The PDK used here is ASAP7 with modified .lib files: the timing, capacitance and power values were changed, while the .lef, .gds and wire RC files are unchanged. All results below are for the modified .lib, and differ from what the original PDK gives.

`config.mk`:
```
export PLATFORM = asap7
export DESIGN_NAME = uart_transmitter
export DESIGN_NICKNAME = d
export VERILOG_FILES = /design/src/rtl/uart_pkg.sv /design/src/rtl/uart_transmitter.sv
export SDC_FILE = /design/constraint.sdc
export NUM_CORES = 1
export LEC_CHECK = 0
export BUFFER_PORTS_ARGS = -buffer_cell BUFx3_ASAP7_75t_R
export CELL_PAD_IN_SITES_DETAIL_PLACEMENT = 1
export CELL_PAD_IN_SITES_GLOBAL_PLACEMENT = 2
export CORE_MARGIN = 1
export CORE_UTILIZATION = 44
export CORNER = TC
export DETAILED_ROUTE_END_ITERATION = 10
export GPL_ROUTABILITY_DRIVEN = 0
export GPL_TIMING_DRIVEN = 0
export PLACE_DENSITY = 0.87
export SLEW_MARGIN = 15
export SYNTH_ARGS = -nofsm -noshare
export SYNTH_HDL_FRONTEND = slang
export SYNTH_SLANG_ARGS = --single-unit
export TC_NLDM_LIB_FILES = /design/modified/asap7sc7p5t_AO_RVT_TT_nldm_211120.lib /design/modified/asap7sc7p5t_INVBUF_RVT_TT_nldm_220122.lib /design/modified/asap7sc7p5t_OA_RVT_TT_nldm_211120.lib /design/modified/asap7sc7p5t_SIMPLE_RVT_TT_nldm_211120.lib /design/modified/asap7sc7p5t_SEQ_RVT_TT_nldm_220123.lib
```
`constraint.sdc`:
```
# times in ps, capacitances in fF
create_clock -name BRclk -period 300 [get_ports BRclk]
set_clock_uncertainty 20 [all_clocks]
set_input_delay 0 -clock BRclk [delete_from_list [all_inputs] [get_ports BRclk]]
set_output_delay 0 -clock BRclk [all_outputs]
set_load 1 [all_outputs]
```
`src/rtl/uart_pkg.sv`:
```
`timescale 1ns/1ps
// -----------------------------------------------------------------------------
// uart_pkg
// Shared definitions for the UART transmitter and receiver.
//   tx_state_e          : transmitter FSM state encoding
//   DEFAULT_OVERSAMPLE  : BRclk cycles per serial bit (shared with the receiver)
//   MAX_DATA_BITS       : widest supported data field
//   parity(data, odd)   : even parity of data, inverted when odd=1
// -----------------------------------------------------------------------------
package uart_pkg;

  localparam int DEFAULT_OVERSAMPLE = 16;
  localparam int MAX_DATA_BITS      = 8;

  typedef enum logic [2:0] {
    IDLE   = 3'd0,
    START  = 3'd1,
    DATA   = 3'd2,
    PARITY = 3'd3,
    STOP   = 3'd4
  } tx_state_e;

  // Unused upper bits must be zero so they do not disturb the XOR.
  function automatic logic parity(input logic [MAX_DATA_BITS-1:0] data,
                                  input logic                     odd);
    return (^data) ^ odd;
  endfunction

endpackage

```
`src/rtl/uart_transmitter.sv`:
```
`timescale 1ns/1ps
// -----------------------------------------------------------------------------
// uart_transmitter
// Double-buffered serial UART transmitter on the 16x oversample clock BRclk.
// A byte written through the TX_EN/TX_STATUS handshake lands in a holding
// register, moves into the shifter when the line is free, and is sent as
// start bit, DATA_BITS data bits LSB-first, optional parity, stop bit(s).
//
// Ports
//   BRclk     in   oversample clock, everything on posedge
//   rst_n     in   asynchronous active-low reset
//   TX_DATA   in   byte to send, sampled only on an accepted write
//   TX_EN     in   write strobe
//   TX_STATUS out  ready: holding register empty
//   TX_BUSY   out  a frame is on the line or a byte is pending
//   UART_TX   out  serial line, idles high, registered
//   dbg_state out  current FSM state (observation only)
//
// Handshake: TX_EN is the valid, TX_STATUS is the ready. A transfer happens on
// exactly the BRclk edge where both are 1; TX_DATA is captured on that edge.
// TX_EN while TX_STATUS=0 has no effect at all. TX_STATUS only drops as the
// result of a transfer and only rises when the held byte moves to the shifter.
// -----------------------------------------------------------------------------
module uart_transmitter
  import uart_pkg::*;
#(
  parameter int OVERSAMPLE = DEFAULT_OVERSAMPLE,
  parameter int DATA_BITS  = 8,
  parameter int STOP_BITS  = 1,
  parameter int PARITY_EN  = 0,
  parameter int PARITY_ODD = 0
) (
  input  logic                 BRclk,
  input  logic                 rst_n,
  input  logic [DATA_BITS-1:0] TX_DATA,
  input  logic                 TX_EN,
  output logic                 TX_STATUS,
  output logic                 TX_BUSY,
  output logic                 UART_TX,
  output tx_state_e            dbg_state
);

  localparam int TICK_W = $clog2(OVERSAMPLE);
  localparam int BIT_W  = $clog2((DATA_BITS > STOP_BITS) ? DATA_BITS : STOP_BITS);

  localparam logic [TICK_W-1:0] TICK_LAST = TICK_W'(OVERSAMPLE - 1);
  localparam logic [BIT_W-1:0]  DATA_LAST = BIT_W'(DATA_BITS - 1);
  localparam logic [BIT_W-1:0]  STOP_LAST = BIT_W'(STOP_BITS - 1);
  localparam logic              ODD_SEL   = (PARITY_ODD != 0);

  tx_state_e            state;
  logic [TICK_W-1:0]    tick;
  logic [BIT_W-1:0]     bit_cnt;
  logic [DATA_BITS-1:0] shifter;
  logic                 par_bit;
  logic [DATA_BITS-1:0] hold_reg;
  logic                 hold_valid;
  logic                 accept;

  // TX_STATUS is kept equal to !hold_valid, so accept can never coincide
  // with a hold-to-shifter transfer.
  assign accept    = TX_EN && TX_STATUS;
  assign dbg_state = state;

  always_ff @(posedge BRclk or negedge rst_n) begin
    if (!rst_n) begin
      state      <= IDLE;
      tick       <= '0;
      bit_cnt    <= '0;
      shifter    <= '0;
      par_bit    <= 1'b0;
      hold_reg   <= '0;
      hold_valid <= 1'b0;
      UART_TX    <= 1'b1;
      TX_STATUS  <= 1'b1;
      TX_BUSY    <= 1'b0;
    end else begin
      // Busy in every state except a quiet IDLE; the two places that can
      // fall idle override this below.
      TX_BUSY <= 1'b1;

      if (accept) begin
        hold_reg   <= TX_DATA;
        hold_valid <= 1'b1;
        TX_STATUS  <= 1'b0;
      end

      case (state)
        IDLE: begin
          UART_TX <= 1'b1;
          if (hold_valid) begin
            shifter    <= hold_reg;
            par_bit    <= parity(MAX_DATA_BITS'(hold_reg), ODD_SEL);
            hold_valid <= 1'b0;
            TX_STATUS  <= 1'b1;
            tick       <= '0;
            bit_cnt    <= '0;
            state      <= START;
            UART_TX    <= 1'b0;
          end else begin
            TX_BUSY <= accept;
          end
        end

        START: begin
          if (tick == TICK_LAST) begin
            tick    <= '0;
            bit_cnt <= '0;
            state   <= DATA;
            UART_TX <= shifter[0];
          end else begin
            tick <= tick + 1'b1;
          end
        end

        DATA: begin
          if (tick == TICK_LAST) begin
            tick <= '0;
            if (bit_cnt == DATA_LAST) begin
              bit_cnt <= '0;
              if (PARITY_EN != 0) begin
                state   <= PARITY;
                UART_TX <= par_bit;
              end else begin
                state   <= STOP;
                UART_TX <= 1'b1;
              end
            end else begin
              bit_cnt <= bit_cnt + 1'b1;
              shifter <= shifter >> 1;
              // The line register must already show the bit that becomes
              // shifter[0] after this shift.
              UART_TX <= shifter[1];
            end
          end else begin
            tick <= tick + 1'b1;
          end
        end

        PARITY: begin
          if (tick == TICK_LAST) begin
            tick    <= '0;
            bit_cnt <= '0;
            state   <= STOP;
            UART_TX <= 1'b1;
          end else begin
            tick <= tick + 1'b1;
          end
        end

        STOP: begin
          if (tick == TICK_LAST) begin
            tick <= '0;
            if (bit_cnt == STOP_LAST) begin
              bit_cnt <= '0;
              if (hold_valid) begin
                // Back-to-back: next start bit follows the last stop cycle
                // with no idle cycle in between.
                shifter    <= hold_reg;
                par_bit    <= parity(MAX_DATA_BITS'(hold_reg), ODD_SEL);
                hold_valid <= 1'b0;
                TX_STATUS  <= 1'b1;
                state      <= START;
                UART_TX    <= 1'b0;
              end else begin
                state   <= IDLE;
                UART_TX <= 1'b1;
                TX_BUSY <= accept;
              end
            end else begin
              bit_cnt <= bit_cnt + 1'b1;
            end
          end else begin
            tick <= tick + 1'b1;
          end
        end

        default: begin
          state   <= IDLE;
          tick    <= '0;
          bit_cnt <= '0;
          UART_TX <= 1'b1;
        end
      endcase
    end
  end

endmodule

```
`asap7_excerpts/config.mk`:
```
# Some lines of asap7/config.mk
# The design's config.mk overrides what is set with ?=.
export DONT_USE_CELLS          = *x1p*_ASAP7* *xp*_ASAP7*
export DONT_USE_CELLS          += SDF* ICG*
export MIN_ROUTING_LAYER       ?= M2
export MIN_CLK_ROUTING_LAYER   ?= M4
export MAX_ROUTING_LAYER       ?= M7
```
`asap7_excerpts/tech.lef`:
```
# Some lines of asap7/lef/asap7_tech_1x_201209.lef
LAYER M2
  TYPE ROUTING ;
  DIRECTION HORIZONTAL ;
  WIDTH 0.018 ;
  PITCH 0.045 0.036 ;
END M2
LAYER M3
  TYPE ROUTING ;
  DIRECTION VERTICAL ;
  PITCH 0.036 ;
  WIDTH 0.018 ;
END M3
LAYER M4
  TYPE ROUTING ;
  DIRECTION HORIZONTAL ;
  PITCH 0.048 ;
  WIDTH 0.024 ;
END M4
LAYER M5
  TYPE ROUTING ;
  DIRECTION VERTICAL ;
  PITCH 0.048 ;
  WIDTH 0.024 ;
END M5
LAYER M6
  TYPE ROUTING ;
  DIRECTION HORIZONTAL ;
  PITCH 0.064 ;
  WIDTH 0.032 ;
END M6
LAYER M7
  TYPE ROUTING ;
  DIRECTION VERTICAL ;
  PITCH 0.064 ;
  WIDTH 0.032 ;
  TYPE ROUTING ;
  DIRECTION VERTICAL ;
END M7
# Some lines of asap7/lef/asap7sc7p5t_28_R_1x_220121a.lef
SITE asap7sc7p5t
  CLASS CORE ;
  SIZE 0.054 BY 0.270 ;
END asap7sc7p5t
```
`asap7_excerpts/setRC.tcl`:
```
# Some lines of asap7/setRC.tcl
# kohm/um and fF/um, for estimates until the routed wires are extracted.
set_layer_rc -layer M2 -resistance 4.62311E-02 -capacitance 1.84542E-01
set_layer_rc -layer M3 -resistance 3.63251E-02 -capacitance 1.53955E-01
set_layer_rc -layer M4 -resistance 2.03083E-02 -capacitance 1.89434E-01
set_layer_rc -layer M5 -resistance 1.93005E-02 -capacitance 1.71593E-01
set_layer_rc -layer M6 -resistance 1.18619E-02 -capacitance 1.76146E-01
set_layer_rc -layer M7 -resistance 1.25311E-02 -capacitance 1.47030E-01
set_wire_rc -signal -resistance 3.23151E-02 -capacitance 1.73323E-01
set_wire_rc -clock -resistance 5.13971E-02 -capacitance 1.44549E-01
```
`asap7_excerpts/modified/cells.lib`:
```
/* modified .lib (not the original values) */
/* Excerpt of the modified library that the flow read. It holds, for a selection of cell families,
   the type with the most instances after synthesis (run 1). Some cells of the worst setup path
   after synthesis (run 1) are included. Some of that path's arcs have their delay table, with only
   the index points near the path's slews and loads. Of an arc's conditions, only those that set its
   delay on the path are kept. The other tables are samples, cut to their first index points. Units
   and nominal conditions, the same in each file, are given once. Other cells, attributes and tables
   are omitted. */
/* /design/modified/asap7sc7p5t_AO_RVT_TT_nldm_211120.lib (modified) */
library (asap7sc7p5t_AO_RVT_TT_nldm_211120) {
  delay_model : table_lookup;
  capacitive_load_unit (1,ff);
  leakage_power_unit : "1pW";
  time_unit : "1ps";
  voltage_unit : "1V";
  input_threshold_pct_fall : 50;
  input_threshold_pct_rise : 50;
  nom_voltage : 0.7;
  output_threshold_pct_fall : 50;
  output_threshold_pct_rise : 50;
  slew_lower_threshold_pct_fall : 10;
  slew_lower_threshold_pct_rise : 10;
  slew_upper_threshold_pct_fall : 90;
  slew_upper_threshold_pct_rise : 90;
  lu_table_template (delay_template_7x7_x1) {
    variable_1 : input_net_transition;
    variable_2 : total_output_net_capacitance;
  }
  power_lut_template (power_template_7x7_x1) {
    variable_1 : input_transition_time;
    variable_2 : total_output_net_capacitance;
  }
  cell (AO21x1_ASAP7_75t_R) {
    area : 0.08748;
    leakage_power () {
      value : 309.399;
    }
    pin (Y) {
      direction : output;
      function : "(A1 * A2) + (B)";
      internal_power () {
        related_pin : "B";
        when : "(!A1 * !A2)";
        rise_power (power_template_7x7_x1) {
          index_1 ("5, 10, 20");
          index_2 ("0.72, 1.44, 2.88");
          values ( \
            "0.166769, 0.173458, 0.178934", \
            "0.159905, 0.166216, 0.171894", \
            "0.153179, 0.158499, 0.165663" \
          );
        }
      }
    }
    pin (A1) {
      direction : input;
      capacitance : 0.517103;
    }
    pin (A2) {
      direction : input;
      capacitance : 0.530119;
    }
    pin (B) {
      direction : input;
      capacitance : 0.530785;
    }
  }
  cell (AO21x2_ASAP7_75t_R) {
    area : 0.10206;
    pin (Y) {
      direction : output;
      function : "(A1 * A2) + (B)";
      timing () {
        related_pin : "B";
        timing_sense : positive_unate;
        timing_type : combinational;
        when : "(!A1 * A2)";
        cell_fall (delay_template_7x7_x1) {
          index_1 ("5, 10, 20");
          index_2 ("1.44, 2.88");
          values ( \
            "15.4755, 17.6008", \
            "16.244, 18.3686", \
            "17.8055, 19.9447" \
          );
        }
      }
    }
    pin (A1) {
      direction : input;
      capacitance : 0.517395;
    }
    pin (A2) {
      direction : input;
      capacitance : 0.531774;
    }
    pin (B) {
      direction : input;
      capacitance : 0.532375;
    }
  }
  cell (AOI211x1_ASAP7_75t_R) {
    area : 0.17496;
    pin (Y) {
      direction : output;
      function : "(!A1 * !B * !C) + (!A2 * !B * !C)";
      timing () {
        related_pin : "B";
        timing_sense : negative_unate;
        timing_type : combinational;
        when : "(!A1 * A2 * !C)";
        cell_fall (delay_template_7x7_x1) {
          index_1 ("5, 10");
          index_2 ("0.72, 1.44");
          values ( \
            "5.00096, 6.47582", \
            "6.06852, 7.55473" \
          );
        }
      }
    }
    pin (A1) {
      direction : input;
      capacitance : 0.763857;
    }
    pin (A2) {
      direction : input;
      capacitance : 0.841704;
    }
    pin (B) {
      direction : input;
      capacitance : 0.819025;
    }
    pin (C) {
      direction : input;
      capacitance : 0.896697;
    }
  }
}
/* /design/modified/asap7sc7p5t_INVBUF_RVT_TT_nldm_220122.lib (modified) */
library (asap7sc7p5t_INVBUF_RVT_TT_nldm_211120) {
  lu_table_template (delay_template_7x7_x1) {
    variable_1 : input_net_transition;
    variable_2 : total_output_net_capacitance;
  }
  cell (BUFx12f_ASAP7_75t_R) {
    area : 0.26244;
    pin (Y) {
      direction : output;
      function : "A";
      timing () {
        related_pin : "A";
        timing_sense : positive_unate;
        timing_type : combinational;
        cell_rise (delay_template_7x7_x1) {
          index_1 ("10, 20");
          index_2 ("5.76, 11.52");
          values ( \
            "15.2649, 17.5923", \
            "18.1746, 20.4908" \
          );
        }
      }
    }
    pin (A) {
      direction : input;
      capacitance : 1.82745;
    }
  }
  cell (BUFx6f_ASAP7_75t_R) {
    area : 0.1458;
    leakage_power () {
      value : 581.166;
    }
    pin (Y) {
      direction : output;
      function : "A";
    }
    pin (A) {
      direction : input;
      capacitance : 0.938239;
    }
  }
  cell (INVx1_ASAP7_75t_R) {
    area : 0.04374;
    leakage_power () {
      value : 79.8077;
    }
    pin (Y) {
      direction : output;
      function : "!A";
      timing () {
        related_pin : "A";
        timing_sense : negative_unate;
        timing_type : combinational;
        cell_rise (delay_template_7x7_x1) {
          index_1 ("5, 10, 20");
          index_2 ("0.72, 1.44");
          values ( \
            "5.45665, 7.77459", \
            "6.87249, 9.17656", \
            "9.15863, 12.0622" \
          );
        }
      }
    }
    pin (A) {
      direction : input;
      capacitance : 0.650924;
    }
  }
}
/* /design/modified/asap7sc7p5t_OA_RVT_TT_nldm_211120.lib (modified) */
library (asap7sc7p5t_OA_RVT_TT_nldm_211120) {
  lu_table_template (delay_template_7x7_x1) {
    variable_1 : input_net_transition;
    variable_2 : total_output_net_capacitance;
  }
  cell (OA21x2_ASAP7_75t_R) {
    area : 0.10206;
    leakage_power () {
      value : 250.729;
    }
    pin (Y) {
      direction : output;
      function : "(A1 * B) + (A2 * B)";
      timing () {
        related_pin : "A1";
        timing_sense : positive_unate;
        timing_type : combinational;
        cell_rise (delay_template_7x7_x1) {
          index_1 ("5, 10");
          index_2 ("1.44, 2.88");
          values ( \
            "19.1418, 22.4886", \
            "20.522, 23.8665" \
          );
        }
      }
    }
    pin (A1) {
      direction : input;
      capacitance : 0.63234;
    }
    pin (A2) {
      direction : input;
      capacitance : 0.666776;
    }
    pin (B) {
      direction : input;
      capacitance : 0.652826;
    }
  }
}
/* /design/modified/asap7sc7p5t_SIMPLE_RVT_TT_nldm_211120.lib (modified) */
library (asap7sc7p5t_SIMPLE_RVT_TT_nldm_211120) {
  lu_table_template (delay_template_7x7_x1) {
    variable_1 : input_net_transition;
    variable_2 : total_output_net_capacitance;
  }
  power_lut_template (power_template_7x7_x1) {
    variable_1 : input_transition_time;
    variable_2 : total_output_net_capacitance;
  }
  cell (AND2x2_ASAP7_75t_R) {
    area : 0.08748;
    leakage_power () {
      value : 305.563;
    }
    pin (Y) {
      direction : output;
      function : "(A * B)";
      internal_power () {
        related_pin : "B";
        rise_power (power_template_7x7_x1) {
          index_1 ("5, 10");
          index_2 ("1.44, 2.88, 5.76");
          values ( \
            "0.171595, 0.179364, 0.187318", \
            "0.168281, 0.175964, 0.184101" \
          );
        }
      }
    }
    pin (A) {
      direction : input;
      capacitance : 0.512326;
    }
    pin (B) {
      direction : input;
      capacitance : 0.557901;
    }
  }
  cell (AND4x2_ASAP7_75t_R) {
    area : 0.11664;
    pin (Y) {
      direction : output;
      function : "(A * B * C * D)";
      timing () {
        related_pin : "D";
        timing_sense : positive_unate;
        timing_type : combinational;
        cell_rise (delay_template_7x7_x1) {
          index_1 ("10, 20");
          index_2 ("2.88, 5.76");
          values ( \
            "32.8059, 38.8622", \
            "34.0619, 40.1211" \
          );
        }
      }
    }
    pin (A) {
      direction : input;
      capacitance : 0.629748;
    }
    pin (B) {
      direction : input;
      capacitance : 0.584224;
    }
    pin (C) {
      direction : input;
      capacitance : 0.581604;
    }
    pin (D) {
      direction : input;
      capacitance : 0.599765;
    }
  }
  cell (NAND3x2_ASAP7_75t_R) {
    area : 0.2916;
    leakage_power () {
      value : 538.133;
    }
    pin (Y) {
      direction : output;
      function : "(!A) + (!B) + (!C)";
      timing () {
        related_pin : "C";
        timing_sense : negative_unate;
        timing_type : combinational;
        cell_rise (delay_template_7x7_x1) {
          index_1 ("5, 10, 20");
          index_2 ("1.44, 2.88");
          values ( \
            "12.3315, 14.944", \
            "13.8079, 16.4655", \
            "16.9035, 19.4453" \
          );
        }
      }
    }
    pin (A) {
      direction : input;
      capacitance : 2.74959;
    }
    pin (B) {
      direction : input;
      capacitance : 2.68774;
    }
    pin (C) {
      direction : input;
      capacitance : 2.48006;
    }
  }
  cell (NOR2x1_ASAP7_75t_R) {
    area : 0.08748;
    leakage_power () {
      value : 214.184;
    }
    pin (Y) {
      direction : output;
      function : "(!A * !B)";
      timing () {
        related_pin : "A";
        timing_sense : negative_unate;
        timing_type : combinational;
        cell_rise (delay_template_7x7_x1) {
          index_1 ("5, 10");
          index_2 ("0.72, 1.44, 2.88");
          values ( \
            "6.93212, 9.02769, 13.156", \
            "8.05518, 10.1673, 14.3171" \
          );
        }
      }
    }
    pin (A) {
      direction : input;
      capacitance : 0.901224;
    }
    pin (B) {
      direction : input;
      capacitance : 0.915462;
    }
  }
  cell (OR3x1_ASAP7_75t_R) {
    area : 0.08748;
    leakage_power () {
      value : 120.52;
    }
    pin (Y) {
      direction : output;
      function : "(A) + (B) + (C)";
      timing () {
        related_pin : "A";
        timing_sense : positive_unate;
        timing_type : combinational;
        cell_rise (delay_template_7x7_x1) {
          index_1 ("5, 10, 20");
          index_2 ("0.72, 1.44");
          values ( \
            "7.58368, 9.32805", \
            "8.53883, 10.2799", \
            "10.1776, 11.9229" \
          );
        }
      }
    }
    pin (A) {
      direction : input;
      capacitance : 0.514613;
    }
    pin (B) {
      direction : input;
      capacitance : 0.481164;
    }
    pin (C) {
      direction : input;
      capacitance : 0.481413;
    }
  }
  cell (TIEHIx1_ASAP7_75t_R) {
    area : 0.04374;
    leakage_power () {
      value : 1.54323;
    }
    pin (H) {
      direction : output;
      function : "1";
    }
  }
  cell (XNOR2x2_ASAP7_75t_R) {
    area : 0.16038;
    leakage_power () {
      value : 373.728;
    }
    pin (Y) {
      direction : output;
      function : "(A * B) + (!A * !B)";
      timing () {
        related_pin : "A";
        timing_sense : positive_unate;
        timing_type : combinational;
        when : "B";
        cell_rise (delay_template_7x7_x1) {
          index_1 ("5, 10");
          index_2 ("1.44, 2.88, 5.76");
          values ( \
            "12.0658, 14.1021, 17.599", \
            "12.702, 14.738, 18.2356" \
          );
        }
      }
    }
    pin (A) {
      direction : input;
      capacitance : 1.02129;
    }
    pin (B) {
      direction : input;
      capacitance : 0.987365;
    }
  }
}
/* /design/modified/asap7sc7p5t_SEQ_RVT_TT_nldm_220123.lib (modified) */
library (asap7sc7p5t_SEQ_RVT_TT_nldm_220123) {
  lu_table_template (delay_template_7x7) {
    variable_1 : input_net_transition;
    variable_2 : total_output_net_capacitance;
  }
  power_lut_template (passive_power_template_7x1) {
    variable_1 : input_transition_time;
  }
  cell (DFFASRHQNx1_ASAP7_75t_R) {
    area : 0.37908;
    leakage_power () {
      value : 770.442;
    }
    pin (QN) {
      direction : output;
      function : "IQN";
      timing () {
        related_pin : "CLK";
        timing_sense : non_unate;
        timing_type : rising_edge;
        cell_fall (delay_template_7x7) {
          index_1 ("5, 10, 20");
          index_2 ("0.72, 1.44");
          values ( \
            "39.2372, 43.5998", \
            "40.5208, 44.8934", \
            "43.0389, 47.4127" \
          );
        }
      }
    }
    pin (CLK) {
      direction : input;
      capacitance : 0.36569;
      internal_power () {
        when : "(!D * !RESETN * !SETN * !QN)";
        rise_power (passive_power_template_7x1) {
          index_1 ("5, 10");
          values ( \
            "0.371149, 0.36711" \
          );
        }
      }
    }
    pin (D) {
      direction : input;
      capacitance : 0.443726;
    }
    pin (RESETN) {
      direction : input;
      capacitance : 0.584434;
    }
    pin (SETN) {
      direction : input;
      capacitance : 0.852766;
    }
    ff (IQN,IQNN) {
      clear : "!SETN";
      clocked_on : "CLK";
      next_state : "!D";
      preset : "!RESETN";
    }
  }
}
```
(results with the modified .lib)
# Word level (Yosys, flattened, before mapping)
# Cells that the tools add are included.
word_totals:
  regBits: 30
  inputBits: 11
  out_inout_bits: 6
classes:
  addsub: 2
  n_reduce_logical: 10
  muxes: 47
  eq_ne: 15
op_table:
  columns: ["op", "count"]
  rows:
  - ["$mux 8", 5]
  - ["$mux 3", 13]
  - ["$pmux 8 s3", 1]
  - ["$mux 1", 19]
  - ["$ne 2x2->1 const B", 8]
  - ["$pmux 3 s5", 1]
  - ["$pmux 3 s4", 1]
  - ["$reduce_and 5->1", 2]
  - ["$mux 4", 2]
  - ["$pmux 4 s2", 1]
  - ["$reduce_and 7->1", 1]
  - ["$eq 3x2->1 const B", 2]
  - ["$eq 3x3->1 const B", 2]
  - ["$logic_not 3->1", 2]
  - ["$pmux 1 s2", 3]
  - ["$pmux 1 s5", 1]
  - ["$add 4x1->4 const B", 1]
  - ["$eq 4x4->1 const B", 1]
  - ["$reduce_and 4->1", 1]
  - ["$reduce_or 4->1", 1]
  - ["$add 3x1->3 const B", 1]
  - ["$eq 3x1->1 const B", 1]
  - ["$reduce_bool 3->1", 1]
  - ["$ne 2x1->1 const B", 1]
  - ["2 further kinds", 2]

# Longest topological paths before layout
# Gate-level depths: netlist (run 1).
depth:
  word_depth: 6
  depth_mapped: 8

# Least setup slack after synthesis (run 1)
# No wires, ideal clock.
synth_path:
  path_type: "register to register"
  start: "reg bit_cnt[1]"
  end: "reg shifter[6]"
  arrival_ps: 176.6
  path_stages_with_launch: 9
  required_time_ps: 274.5
  slack_ps: 97.9
  cell_sequence: "DFFASRHQNx1 > BUFx6f > NAND3x2 > AND4x2 > AO221x1 > BUFx6f > BUFx12f > AOI211x1 > AO21x2"
synth_via:
  elab_chain_cells: 3
synth_rtl:
  columns: ["item", "line", "rtl"]
  rows:
  - ["start: declaration", "uart_transmitter.sv:53", "logic [BIT_W-1:0] bit_cnt;"]
  - ["start signal: assignment", "uart_transmitter.sv:129", "bit_cnt <= bit_cnt + 1'b1;"]
  - ["start signal: assignment", "uart_transmitter.sv:171", "bit_cnt <= bit_cnt + 1'b1;"]
  - ["$eq 3x3->1 or $logic_not 3->1 (tied branches)", "uart_transmitter.sv:119, uart_transmitter.sv:154", null]
  - ["$ne 2x2->1 (no line)", null, null]
  - ["$reduce_and 5->1 (no line) (*)", null, null]
  - ["end signal: assignment", "uart_transmitter.sv:92", "shifter <= hold_reg;"]
  - ["end signal: assignment", "uart_transmitter.sv:130", "shifter <= shifter >> 1;"]
  - ["end signal: assignment", "uart_transmitter.sv:159", "shifter <= hold_reg;"]
  - ["end: declaration", "uart_transmitter.sv:54", "logic [DATA_BITS-1:0] shifter;"]
# Mark *: on every way between the ends. The rest lies on a longest branch, timed or not.
# A chain may end at the register's enable or synchronous reset.

# Worst setup path in the final report (run 1)
# Same ends and word-level chain as after synthesis.

# Cells and area after synthesis (run 1), for the excerpt's cell types
synth_cells_by_type:
  columns: ["cell_type", "count", "area_um2"]
  rows:
  - ["DFFASRHQNx1", 30, 11.372]
  - ["INVx1", 22, 0.962]
  - ["AO21x1", 18, 1.575]
  - ["AND2x2", 13, 1.137]
  - ["NOR2x1", 9, 0.787]
  - ["AOI211x1", 7, 1.225]
  - ["OA21x2", 6, 0.612]
  - ["BUFx6f", 5, 0.729]
  - ["OR3x1", 4, 0.350]
  - ["AO21x2", 3, 0.306]
  - ["XNOR2x2", 2, 0.321]
  - ["NAND3x2", 1, 0.292]
  - ["BUFx12f", 1, 0.262]
  - ["AND4x2", 1, 0.117]
  - ["TIEHIx1", 1, 0.044]
  - ["types not in the excerpt (19)", 41, 4.287]
  - ["all cells", 164, 24.378]

# Cell delays on the worst setup path before layout (run 1)
# No wires, ideal clock.
synth_launch:
  path_type: "register to register"
  launch_clk_at_ps: 0.0
synth_path_arcs:
  columns: ["cell_type", "arc", "edge_in_out", "in_slew_ps", "load_cap_fF", "arc_delay_ps"]
  rows:
  - ["DFFASRHQNx1", "CLK->QN", "rise->fall", 0.0, 0.94, 39.3]
  - ["BUFx6f", "A->Y", "fall->fall", 17.4, 5.84, 20.3]
  - ["NAND3x2", "C->Y", "fall->rise", 10.3, 1.27, 13.6]
  - ["AND4x2", "D->Y", "rise->rise", 15.9, 3.60, 35.1]
  - ["AO221x1", "C->Y", "rise->rise", 21.0, 0.94, 14.7]
  - ["BUFx6f", "A->Y", "rise->rise", 9.4, 6.17, 17.0]
  - ["BUFx12f", "A->Y", "rise->rise", 12.0, 6.13, 16.0]
  - ["AOI211x1", "B->Y", "rise->fall", 8.7, 0.53, 5.4]
  - ["AO21x2", "B->Y", "fall->fall", 12.4, 0.44, 15.1]
synth_path_end:
  arrival_ps: 176.6
  required_time_ps: 274.5
  slack_ps: 97.9

(results with the modified .lib)
==> impl_metrics.json, run 1 <==
{
  "multi_input_area_sq_um": 10.29,
  "clk-insertion-delay-late_ps": 41,
  "detailroute.via_count": 1819,
  "detailroute.wirelength.m3_microns": 284,
  "ff_latch_area_sq_um": 11.37,
  "cellPowerDensity_nw_per_um2": 27300,
  "cts-buffers-inserted": 5,
  "syn_inst": 164,
  "port-buffer-count": 16,
  "critical_path.startpoint": "bit_cnt[1]$_DFFE_PN0P_",
  "slew_headroom_pct": 67.23,
  "hpwl_microns": 334.2,
  "grt_first_pass_wirelength_microns": 866,
  "layout.cells.most_common": "BUFx2_ASAP7_75t_R",
  "clock_tree_from_tritoncts": "built",
  "design.portCount": 17,
  "routed_wl_microns": 525,
  "max-vdd-ir-drop_uv": 4473,
  "floorplan.initialDensity_pct": 45.20,
  "synth.largest_area_cell": "DFFASRHQNx1_ASAP7_75t_R",
  "critical_path.n_buffers_inverters": 3,
  "clock_path_buffers": 2,
  "register_clock_pin_slew_on_the_reported_worst_setup_and_hold_paths_ps": 22,
  "timing.setup.tns_ps": 0,
  "die_width_microns": 9.443,
  "rr_worst_depth": 8,
  "fin_crit_ps": 216.1,
  "postCtsSetupBuffers": 0,
  "fp.dieArea_sq_um": 89.17,
  "wl_per_cell_microns": 1.694,
  "critPathRequiredTime_ps": 319,
  "layout.nets": 266,
  "wl_m4_microns": 26,
  "clockRootBuffer": "BUFx2_ASAP7_75t_R",
  "synth.cell_area_sq_um": 24.38,
  "worst_path_largest_cell_delay_ps": 45,
  "setup_repair_after_global_routing_missed_its_margin": "false",
  "area_delta_synth_final_pct": 31.40,
  "syn_avg_cell_area_sq_um": 0.1486,
  "min_path_type": "input port to register",
  "worstReg2RegStart": "bit_cnt[1]$_DFFE_PN0P_",
  "wl_m2_microns": 201,
  "slew_viol_final": 0,
  "yosys.area.top_type_share_pct": 46.65,
  "cap_violations": 0,
  "worst_setup_path_endpoint": "shifter[6]$_DFFE_PN0P_",
  "cts_hold_buf": 39,
  "first_iter_violations": 21,
  "quantity_of_gates_resized_following_cts": 0,
  "grt_pass1_vias": 1839,
  "ys_seq_area_share_pct": 46.65,
  "floorplan.die.height_microns": 9.443,
  "yosys_warnings": 1,
  "viasPerCell": 5.868,
  "critical_path.most_common_cell": "BUFx6f_ASAP7_75t_R",
  "detail_route.drc_violations": 0,
  "final.period_utilization_pct": 72.05,
  "outcome": "finished, final reports clean",
  "grt_residual_overflow": 0,
  "clock.fmax_mhz": 4627,
  "pnr_total_power_uw": 874.6,
  "firstDrtPassIters": 2,
  "drive_gt1_share_pct": 43.36,
  "design.core.area_sq_um": 53.93,
  "r2r_path_end": "shifter[6]$_DFFE_PN0P_",
  "nFillCells": 425,
  "crit_cells": 8,
  "layout.cells.most_common_list": "50 x BUFx2_ASAP7_75t_R, 30 x DFFASRHQNx1_ASAP7_75t_R, 30 x TIEHIx1_ASAP7_75t_R, 22 x INVx1_ASAP7_75t_R",
  "worst-r2r-setup-slack_ps": 84,
  "number_of_clock_sinks": 30,
  "global_route.usage.total_pct": 7.836,
  "drtAntennaViolNets": 0,
  "critical-path-slowest-cell": "DFFASRHQNx1_ASAP7_75t_R",
  "critPathCaptureType": "register",
  "cellLeakagePower_uw": 0.04263,
  "cp_max_fo": 10,
  "cp.arrival_ps": 235,
  "cp_cell_instances": "BUFx6f, NAND3x2, AND4x2, AO221x1, BUFx6f, BUFx12f, AOI211x1, AO21x2",
  "htree_levels": 2,
  "post_synth_main_area_contributors": "DFFASRHQNx1_ASAP7_75t_R 47%, AO21x1_ASAP7_75t_R 6.5%, AOI211x1_ASAP7_75t_R 5.0%",
  "worstSetupPathType": "register to register",
  "ys_types": 34,
  "floorplan.rows": 27,
  "cp-start-kind": "register",
  "fin_util_pct": 59.39,
  "antenna_cells": 0,
  "grt_start_max_net_pins": 31,
  "number_of_synthesized_register_bits": 30,
  "cell_family_with_most_cp_delay": "buffers and inverters",
  "finalHoldViolations": 0,
  "tightestPinTransition_ps": 104.9,
  "setup_viol": 0
}
## cell type report
type	count	share of cell area, %
Timing Repair Buffer	55	13.25
Buffer	13	4.916
Multi-Input combinational cell	96	32.13
Clock inverter	1	0.1821
Tie cell	30	4.096
Tap cell	54	4.916
Clock buffer	7	1.593
Sequential cell	30	35.50
Inverter	24	3.414
## kinds of logic (layout without fill, tap and decap cells)
family                 Yosys count  after routing  share of synthesized area [%]
AND/OR/NAND/NOR                 45             45                          18.00
XOR/XNOR                         4              4                          2.632
flip-flops                      30             30                          46.65
other                            1             30                         0.1794
buffers and inverters           37            100                          10.94
AO/OA/AOI/OAI                   47             47                          21.59
## report_power, final
part           leakage, uW  internal [uW]  switching (uW)
Clock             0.000758           24.2            33.5
Combinational       0.0284            311             208
Sequential          0.0135            264            34.7
## worst min-delay path, cell delays in order
cell,delay (ps)
BUFx2_ASAP7_75t_R,12
BUFx2_ASAP7_75t_R,14
BUFx3_ASAP7_75t_R,13
BUFx2_ASAP7_75t_R,17
OAI21x1_ASAP7_75t_R,8
BUFx2_ASAP7_75t_R,15
## through the flow
step | hold WS (ps) | setup WS, ps | area, sq um | cells
2_1_floorplan | -40.00 | 97.89 | 25.65 | 193
3_3_place_gp | -6.660 | 89.63 | 28.62 | 263
3_5_place_dp | -6.290 | 86.63 | 28.62 | 263
4_1_cts | 2.822 | 86.09 | 32.03 | 310
5_1_grt | 3.564 | 78.99 | 32.03 | 310
6_report | 4.797 | 83.86 | 32.03 | 310
## worst min-delay path by stage
stage / to / depth (start not counted) / slack, ps / start
floorplan: TX_STATUS$_DFF_PN1_ / 0 / -40 / rst_n
global placement: TX_STATUS$_DFF_PN1_ / 2 / -7 / TX_EN
detailed placement: TX_STATUS$_DFF_PN1_ / 2 / -6 / TX_EN
CTS: TX_STATUS$_DFF_PN1_ / 6 / 3 / TX_EN
global route: TX_STATUS$_DFF_PN1_ / 6 / 4 / TX_EN
finish: TX_STATUS$_DFF_PN1_ / 6 / 5 / TX_EN
## cell usage after synthesis, drive strengths merged
cell type / count
INV: 24
AND3: 6
NAND2: 1
OA21: 6
XOR2: 2
AND2: 13
DFFASRHQN: 30
BUF: 13
XNOR2: 2
OR3: 4
OR5: 1
OAI21: 4
OA211: 1
AOI21: 4
AO32: 3
AO21: 21
OR2: 2
NOR3: 1
NOR2: 9
OR4: 5
AOI211: 7
TIEHI: 1
NAND3: 1
AND4: 2
AO221: 1
## metal layers
metal / GRT usage (%) / vias to the layer above / share of wire [%]
M1: - / 697 / -
M2: 16.62 / 1016 / 38
M3: 16.98 / 92 / 54
M4: 2.266 / 14 / 5.0
M5: 2.127 / 0 / 2.5
M6: 0 / 0 / 0
M7: 0 / - / 0
Power figures use the tool's default switching activity.
==> run 2: changes to the inputs <==
--- a/config.mk
+++ b/config.mk
@@ -9,12 +9,12 @@
 export CELL_PAD_IN_SITES_DETAIL_PLACEMENT = 1
 export CELL_PAD_IN_SITES_GLOBAL_PLACEMENT = 2
 export CORE_MARGIN = 1
-export CORE_UTILIZATION = 44
+export CORE_UTILIZATION = 37
 export CORNER = TC
 export DETAILED_ROUTE_END_ITERATION = 10
 export GPL_ROUTABILITY_DRIVEN = 0
 export GPL_TIMING_DRIVEN = 0
-export PLACE_DENSITY = 0.87
+export PLACE_DENSITY = 0.78
 export SLEW_MARGIN = 15
 export SYNTH_ARGS = -nofsm -noshare
 export SYNTH_HDL_FRONTEND = slang
==> constraint.sdc (replaced) <==
# times in ps, capacitances in fF
create_clock -name BRclk -period 190 [get_ports BRclk]
set_clock_uncertainty 20 [all_clocks]
set_input_delay 0 -clock BRclk [delete_from_list [all_inputs] [get_ports BRclk]]
set_output_delay 0 -clock BRclk [all_outputs]
set_load 1 [all_outputs]
(results with the modified .lib)
==> run 2 against run 1 <==
  * The flow now finishes with violations (negative setup slack)
  * Cell area rose by 10%
  * Fmax rose by 5.3%
  * Final cell count rose by 8.7%
  * Power rose by 79%
  * Critical endpoint unchanged
==> impl_metrics.json, run 2 (synthesized netlist as in run 1, its figures left out) <==
{
  "floorplan.initialDensity_pct": 38.70,
  "clock_tree_from_tritoncts": "built",
  "clk-insertion-delay-late_ps": 42,
  "cp_cell_instances": "BUFx6f, NAND3x2, AND4x2, AO221x1, BUFx6f, BUFx12f, AO21x2",
  "wl_per_cell_microns": 1.644,
  "critical-path-slowest-cell": "DFFASRHQNx1_ASAP7_75t_R",
  "design.portCount": 17,
  "floorplan.rows": 29,
  "timing.setup.tns_ps": -156.4,
  "grt_residual_overflow": 0,
  "finalHoldViolations": 0,
  "final.period_utilization_pct": 108.0,
  "clock_path_buffers": 2,
  "grt_start_max_net_pins": 31,
  "detail_route.drc_violations": 0,
  "cp-start-kind": "register",
  "floorplan.die.height_microns": 10.12,
  "clock.fmax_mhz": 4873,
  "number_of_clock_sinks": 30,
  "area_delta_synth_final_pct": 44.91,
  "fin_crit_ps": 205.2,
  "max-vdd-ir-drop_uv": 7667,
  "detailroute.via_count": 1881,
  "fin_util_pct": 56.07,
  "critical_path.most_common_cell": "BUFx6f_ASAP7_75t_R",
  "pnr_total_power_uw": 1562,
  "cts-buffers-inserted": 5,
  "drtAntennaViolNets": 0,
  "cp_max_fo": 7,
  "cellPowerDensity_nw_per_um2": 44210,
  "drive_gt1_share_pct": 50.18,
  "die_width_microns": 10.12,
  "worst_path_largest_cell_delay_ps": 45,
  "register_clock_pin_slew_on_the_reported_worst_setup_and_hold_paths_ps": 23,
  "worstSetupPathType": "register to register",
  "layout.nets": 290,
  "hold_ws_ps": 5.266,
  "slew_headroom_pct": 67.16,
  "min_delay_worst_endpoint": "TX_STATUS$_DFF_PN1_",
  "cp.arrival_ps": 215,
  "hpwl_microns": 344,
  "rr_worst_depth": 7,
  "layout.cells.most_common": "BUFx2_ASAP7_75t_R",
  "routed_wl_microns": 554,
  "setup_repair_after_global_routing_missed_its_margin": "true",
  "slew_viol_final": 0,
  "antenna_cells": 0,
  "grt_pass1_vias": 1887,
  "setup_viol": 15,
  "first_iter_violations": 36,
  "post-route-worst-setup-slack_ps": -15.22,
  "viasPerCell": 5.582,
  "global_route.usage.total_pct": 7.216,
  "r2r_path_end": "shifter[6]$_DFFE_PN0P_",
  "critPathCaptureType": "register",
  "failed_checks": "negative setup slack",
  "cap_violations": 0,
  "cellLeakagePower_uw": 0.05068,
  "design.core.area_sq_um": 63.00,
  "layout.cells.most_common_list": "47 x BUFx2_ASAP7_75t_R, 32 x BUFx3_ASAP7_75t_R, 30 x DFFASRHQNx1_ASAP7_75t_R, 30 x TIEHIx1_ASAP7_75t_R, 20 x INVx1_ASAP7_75t_R",
  "setup_slack_at_placement_ps": -20.87,
  "min_delay_path_depth": 6,
  "clockRootBuffer": "BUFx2_ASAP7_75t_R",
  "fp.dieArea_sq_um": 102.4,
  "min_path_type": "input port to register",
  "tightestPinTransition_ps": 105.1,
  "port-buffer-count": 16,
  "worstReg2RegStart": "bit_cnt[1]$_DFFE_PN0P_",
  "outcome": "finished with violations",
  "firstDrtPassIters": 3,
  "htree_levels": 2,
  "min_from": "TX_EN",
  "worst-r2r-setup-slack_ps": -15,
  "grt_first_pass_wirelength_microns": 912,
  "critPathRequiredTime_ps": 200
}
## run 2: changes by cell type in the layout (fill, tap and decap cells not counted), sizes merged
cell / before / now
BUF: 75 / 97
INV: 25 / 26
## run 2: cell type report
type	instances	area, sq um
tap	58	1.691
sequential	30	11.37
fill	470	27.67
buffer	12	1.648
clock inverter	2	0.1166
timing repair buffer	80	6.955
inverter	24	1.152
multi-input combinational	96	10.72
clock buffer	5	0.3645
tie	30	1.312
## run 2: layer usage
layer / up-vias / wire [microns] / GRT usage (%)
M1: 743 / - / -
M2: 1062 / 211 / 15.14
M3: 59 / 300 / 15.49
M4: 17 / 31 / 2.352
M5: 0 / 11 / 1.944
M6: 0 / 0 / 0
M7: - / 0 / 0
## run 2: power by group
part           internal (uW)  leakage [uW]  switching, uW
sequential               416        0.0135           57.8
clock                   29.8      0.000644           54.3
combinational            642        0.0365            362
## run 2: critical path, delay by kind of cell, from the launching register on
| family | cells | cell delay (ps) |
|---|---|---|
| flip-flops | 1 | 45 |
| AO/OA/AOI/OAI | 2 | 26 |
| AND/OR/NAND/NOR | 2 | 45 |
| buffers and inverters | 3 | 53 |
## run 2: how the worst max path moves through the flow
stage | depth (start not counted) | startpoint | to
CTS | 6 | dbg_state[1]$_DFFE_PN0P_ | dbg_state[1]$_DFFE_PN0P_
floorplan | 8 | bit_cnt[2]$_DFFE_PN0P_ | shifter[6]$_DFFE_PN0P_
global placement | 8 | bit_cnt[2]$_DFFE_PN0P_ | shifter[5]$_DFFE_PN0P_
finish | 7 | bit_cnt[1]$_DFFE_PN0P_ | shifter[6]$_DFFE_PN0P_
global route | 7 | bit_cnt[1]$_DFFE_PN0P_ | shifter[6]$_DFFE_PN0P_
detailed placement | 8 | bit_cnt[2]$_DFFE_PN0P_ | shifter[5]$_DFFE_PN0P_
## run 2: timing repair
action | CTS | global route
resized for setup | 6 | 13
endpoints found under the setup margin | 14 | 14
hold endpoints to repair | 40 | 0
gates cloned | 2 | 0
hold buffers | 39 | 0
pin swaps | 10 | 9
setup buffers | 17 | 6
## run 2: metrics by stage
stage	instance area [sq um]	std cells
CTS	34.32	331
global placement	29.00	267
global route	35.33	337
finish	35.33	337
detailed placement	29.00	267
floorplan	25.91	193
==> run 3: changes to the inputs <==
--- a/config.mk
+++ b/config.mk
@@ -5,6 +5,7 @@
 export SDC_FILE = /design/constraint.sdc
 export NUM_CORES = 1
 export LEC_CHECK = 0
+export ABC_AREA = 1
 export BUFFER_PORTS_ARGS = -buffer_cell BUFx3_ASAP7_75t_R
 export CELL_PAD_IN_SITES_DETAIL_PLACEMENT = 1
 export CELL_PAD_IN_SITES_GLOBAL_PLACEMENT = 2
@@ -14,6 +15,7 @@
 export DETAILED_ROUTE_END_ITERATION = 10
 export GPL_ROUTABILITY_DRIVEN = 0
 export GPL_TIMING_DRIVEN = 0
+export HOLD_SLACK_MARGIN = 3.0
 export PLACE_DENSITY = 0.78
 export SLEW_MARGIN = 15
 export SYNTH_ARGS = -nofsm -noshare
(results with the modified .lib)
==> run 3 against run 2 <==
  * The run still ends with negative setup slack unresolved
  * Hold slack better by 1.6 ps
  * Fmax up 2.3%
  * Sequential power down 55%
  * First-iteration DRC count down 36%
  * Synthesized cell count up 12%
  * Combinational power down 94%
  * Final cell count up 5.9%
  * Via count up 3.4%
  * Clock-buffer cell count up 2
  * Largest power group is now registers
==> impl_metrics.json, run 3 <==
{
  "outcome": "finished with violations",
  "first_iter_violations": 23,
  "final.period_utilization_pct": 105.6,
  "fp.dieArea_sq_um": 109.6,
  "clock.fmax_mhz": 4983,
  "cp.arrival_ps": 210,
  "critPathRequiredTime_ps": 200,
  "yosys.cell_count.top_type": "AOI21x1_ASAP7_75t_R",
  "ys_seq_area_share_pct": 42.86,
  "hpwl_microns": 337.7,
  "detail_route.drc_violations": 0,
  "failed_checks": "negative setup slack",
  "synthArstFlopShare_pct": 100.0,
  "slew_headroom_pct": 67.99,
  "fin_util_pct": 52.50,
  "grt_first_pass_wirelength_microns": 910,
  "clock_tree_from_tritoncts": "built",
  "multi_input_area_sq_um": 12.52,
  "cell_family_with_most_cp_delay": "simple AND/OR/NAND/NOR gates",
  "clockRootBuffer": "BUFx2_ASAP7_75t_R",
  "synth.cell_area_sq_um": 26.54,
  "wl_per_cell_microns": 1.515,
  "detailroute.via_count": 1945,
  "yosys_warnings": 1,
  "cp_cell_instances": "BUFx12f, NAND2x2, BUFx6f, NOR2x2, AND2x4, INVx4, AO21x1, AND2x2",
  "critPathCaptureType": "register",
  "area_delta_synth_final_pct": 39.50,
  "grt_start_max_net_pins": 31,
  "max-vdd-ir-drop_uv": 3039,
  "layout.cells.most_common_list": "50 x BUFx2_ASAP7_75t_R, 32 x AOI21x1_ASAP7_75t_R, 30 x DFFASRHQNx1_ASAP7_75t_R, 30 x TIEHIx1_ASAP7_75t_R, 30 x BUFx3_ASAP7_75t_R",
  "worst_path_largest_cell_delay_ps": 50,
  "synth.top_cells.by_count": "32 x AOI21x1_ASAP7_75t_R, 30 x DFFASRHQNx1_ASAP7_75t_R, 26 x NOR2x1_ASAP7_75t_R",
  "htree_levels": 2,
  "critical-path-slowest-cell": "DFFASRHQNx1_ASAP7_75t_R",
  "design.core.area_sq_um": 70.51,
  "worstSetupPathType": "register to register",
  "placedInstanceArea_sq_um": 31.01,
  "antenna_cells": 0,
  "floorplan.initialDensity_pct": 37.63,
  "viasPerCell": 5.448,
  "register_clock_pin_slew_on_the_reported_worst_setup_and_hold_paths_ps": 25,
  "cp-start-kind": "register",
  "floorplan.rows": 31,
  "drtAntennaViolNets": 0,
  "slew_viol_final": 0,
  "post-route-worst-setup-slack_ps": -10.70,
  "cts-buffers-inserted": 5,
  "cellLeakagePower_uw": 0.06637,
  "syn_avg_cell_area_sq_um": 0.1450,
  "cp_max_fo": 5,
  "timing.setup.tns_ps": -96.52,
  "tightestPinTransition_ps": 102.4,
  "grt_residual_overflow": 0,
  "syn_inst": 183,
  "clk-insertion-delay-late_ps": 43,
  "firstDrtPassIters": 2,
  "fin_crit_ps": 200.7,
  "layout.nets": 305,
  "global_route.usage.total_pct": 6.426,
  "cellPowerDensity_nw_per_um2": 10730,
  "design.portCount": 17,
  "number_of_clock_sinks": 30,
  "place.detailed.instances": 290,
  "number_of_synthesized_register_bits": 30,
  "die_width_microns": 10.47,
  "setup_viol": 20,
  "clock_path_buffers": 2,
  "yosys.area.top_type_share_pct": 42.86,
  "min_path_type": "input port to register",
  "nFillCells": 509,
  "drive_gt1_share_pct": 40.00,
  "post_synth_main_area_contributors": "DFFASRHQNx1_ASAP7_75t_R 43%, AOI21x1_ASAP7_75t_R 14%, NOR2x1_ASAP7_75t_R 8.6%",
  "final_cells": 357,
  "grt_pass1_vias": 1981,
  "most_common_flop_cell_mapped_by_yosys": "DFFASRHQNx1_ASAP7_75t_R",
  "port-buffer-count": 16,
  "routed_wl_microns": 541,
  "floorplan.die.height_microns": 10.47,
  "hold_ws_ps": 6.883,
  "finalHoldViolations": 0,
  "ff_latch_area_sq_um": 11.37,
  "setup_repair_after_global_routing_missed_its_margin": "true",
  "layout.cells.most_common": "BUFx2_ASAP7_75t_R",
  "ys_types": 29,
  "synth.largest_area_cell": "DFFASRHQNx1_ASAP7_75t_R",
  "cap_violations": 0,
  "finalInstanceArea_sq_um": 37.02,
  "critical_path.n_buffers_inverters": 3
}
==> run 3: cell count changes after synthesis, sizes merged, moves of 3 or more <==
cell    previous run  this run
NOR2               9        27
OR4                5         0
OR3                4         7
OA21               6         2
AND3               6         1
AND2              13         5
NOR3               1         4
OAI21              4         0
AOI211             7         4
AOI21              4        32
==> run 3: cell type report <==
| cell class | instances | area share, % |
|---|---|---|
| multi-input cells | 115 | 33.83 |
| clock buffers | 7 | 2.009 |
| flip-flops and latches | 30 | 30.72 |
| well taps | 62 | 4.884 |
| inverters | 26 | 3.702 |
| repair buffers | 76 | 17.33 |
| tie cells | 30 | 3.545 |
| plain buffers | 10 | 3.820 |
| clock inverters | 1 | 0.1575 |
==> run 3: through the flow <==
stage	power [uW]	worst slack (ps)
global route	409.1	-18.27
CTS	398.6	-10.24
global placement	261.0	-17.73
finish	397.1	-10.70
floorplan	250.2	-4.718
detailed placement	261.4	-17.36
==> run 3: worst paths after layout <==
path	from	to	slack, ps	cells past startpoint
max reg2reg	dbg_state[1]$_DFFE_PN0P_	tick[3]$_DFFE_PN0P_	-11	8
min	TX_DATA[7]	hold_reg[7]$_DFFE_PN0P_	7	6
min reg2reg	tick[1]$_DFFE_PN0P_	tick[1]$_DFFE_PN0P_	20	1
max in group asynchronous	rst_n	TX_STATUS$_DFF_PN1_	95	5
min in group asynchronous	rst_n	dbg_state[1]$_DFFE_PN0P_	10	5
max	dbg_state[1]$_DFFE_PN0P_	tick[3]$_DFFE_PN0P_	-11	8
==> run 3: per-layer routing <==
layer  vias up  global-route usage, %  wire (microns)  part of all wire (%)
M1         785                      -               -                     -
M2        1106                  14.26             236                    44
M3          43                  13.27             272                    50
M4          11                  1.690              18                   3.3
M5           0                  2.027              13                   2.4
M6           0                      0               0                     0
M7           -                      0               0                     0
==> run 3: timing repair <==
item                                    in CTS  in global routing
pin swaps                                   11                 10
endpoints found under the setup margin      17                 19
hold buffers                                40                  0
gates resized for setup                      4                  7
setup buffers                               13                  8
hold endpoints to repair                    39                  0
==> run 3: cell families (layout without fill, tap and decap cells) <==
logic type      after synthesis  after routing  share of synthesized area (%)
other cells                   1             30                         0.1648
compound gates               63             63                          26.32
xor+xnor                      2              2                          1.209
flops                        30             30                          42.86
buf+inv                      37            120                          10.66
simple gates                 50             50                          18.79
==> run 3: power breakdown <==
part           switching [uW]  total [uW]  internal, uW  leakage [uW]
registers                6.96         211           204        0.0136
clock network            58.9         123          64.1       0.00134
logic                    22.9        63.0          40.1        0.0515
==> run 3: tightest hold or removal path, cell delays in order <==
cell,delay [ps]
BUFx2_ASAP7_75t_R,13
BUFx2_ASAP7_75t_R,15
BUFx3_ASAP7_75t_R,14
BUFx2_ASAP7_75t_R,15
AO21x1_ASAP7_75t_R,11
BUFx2_ASAP7_75t_R,15
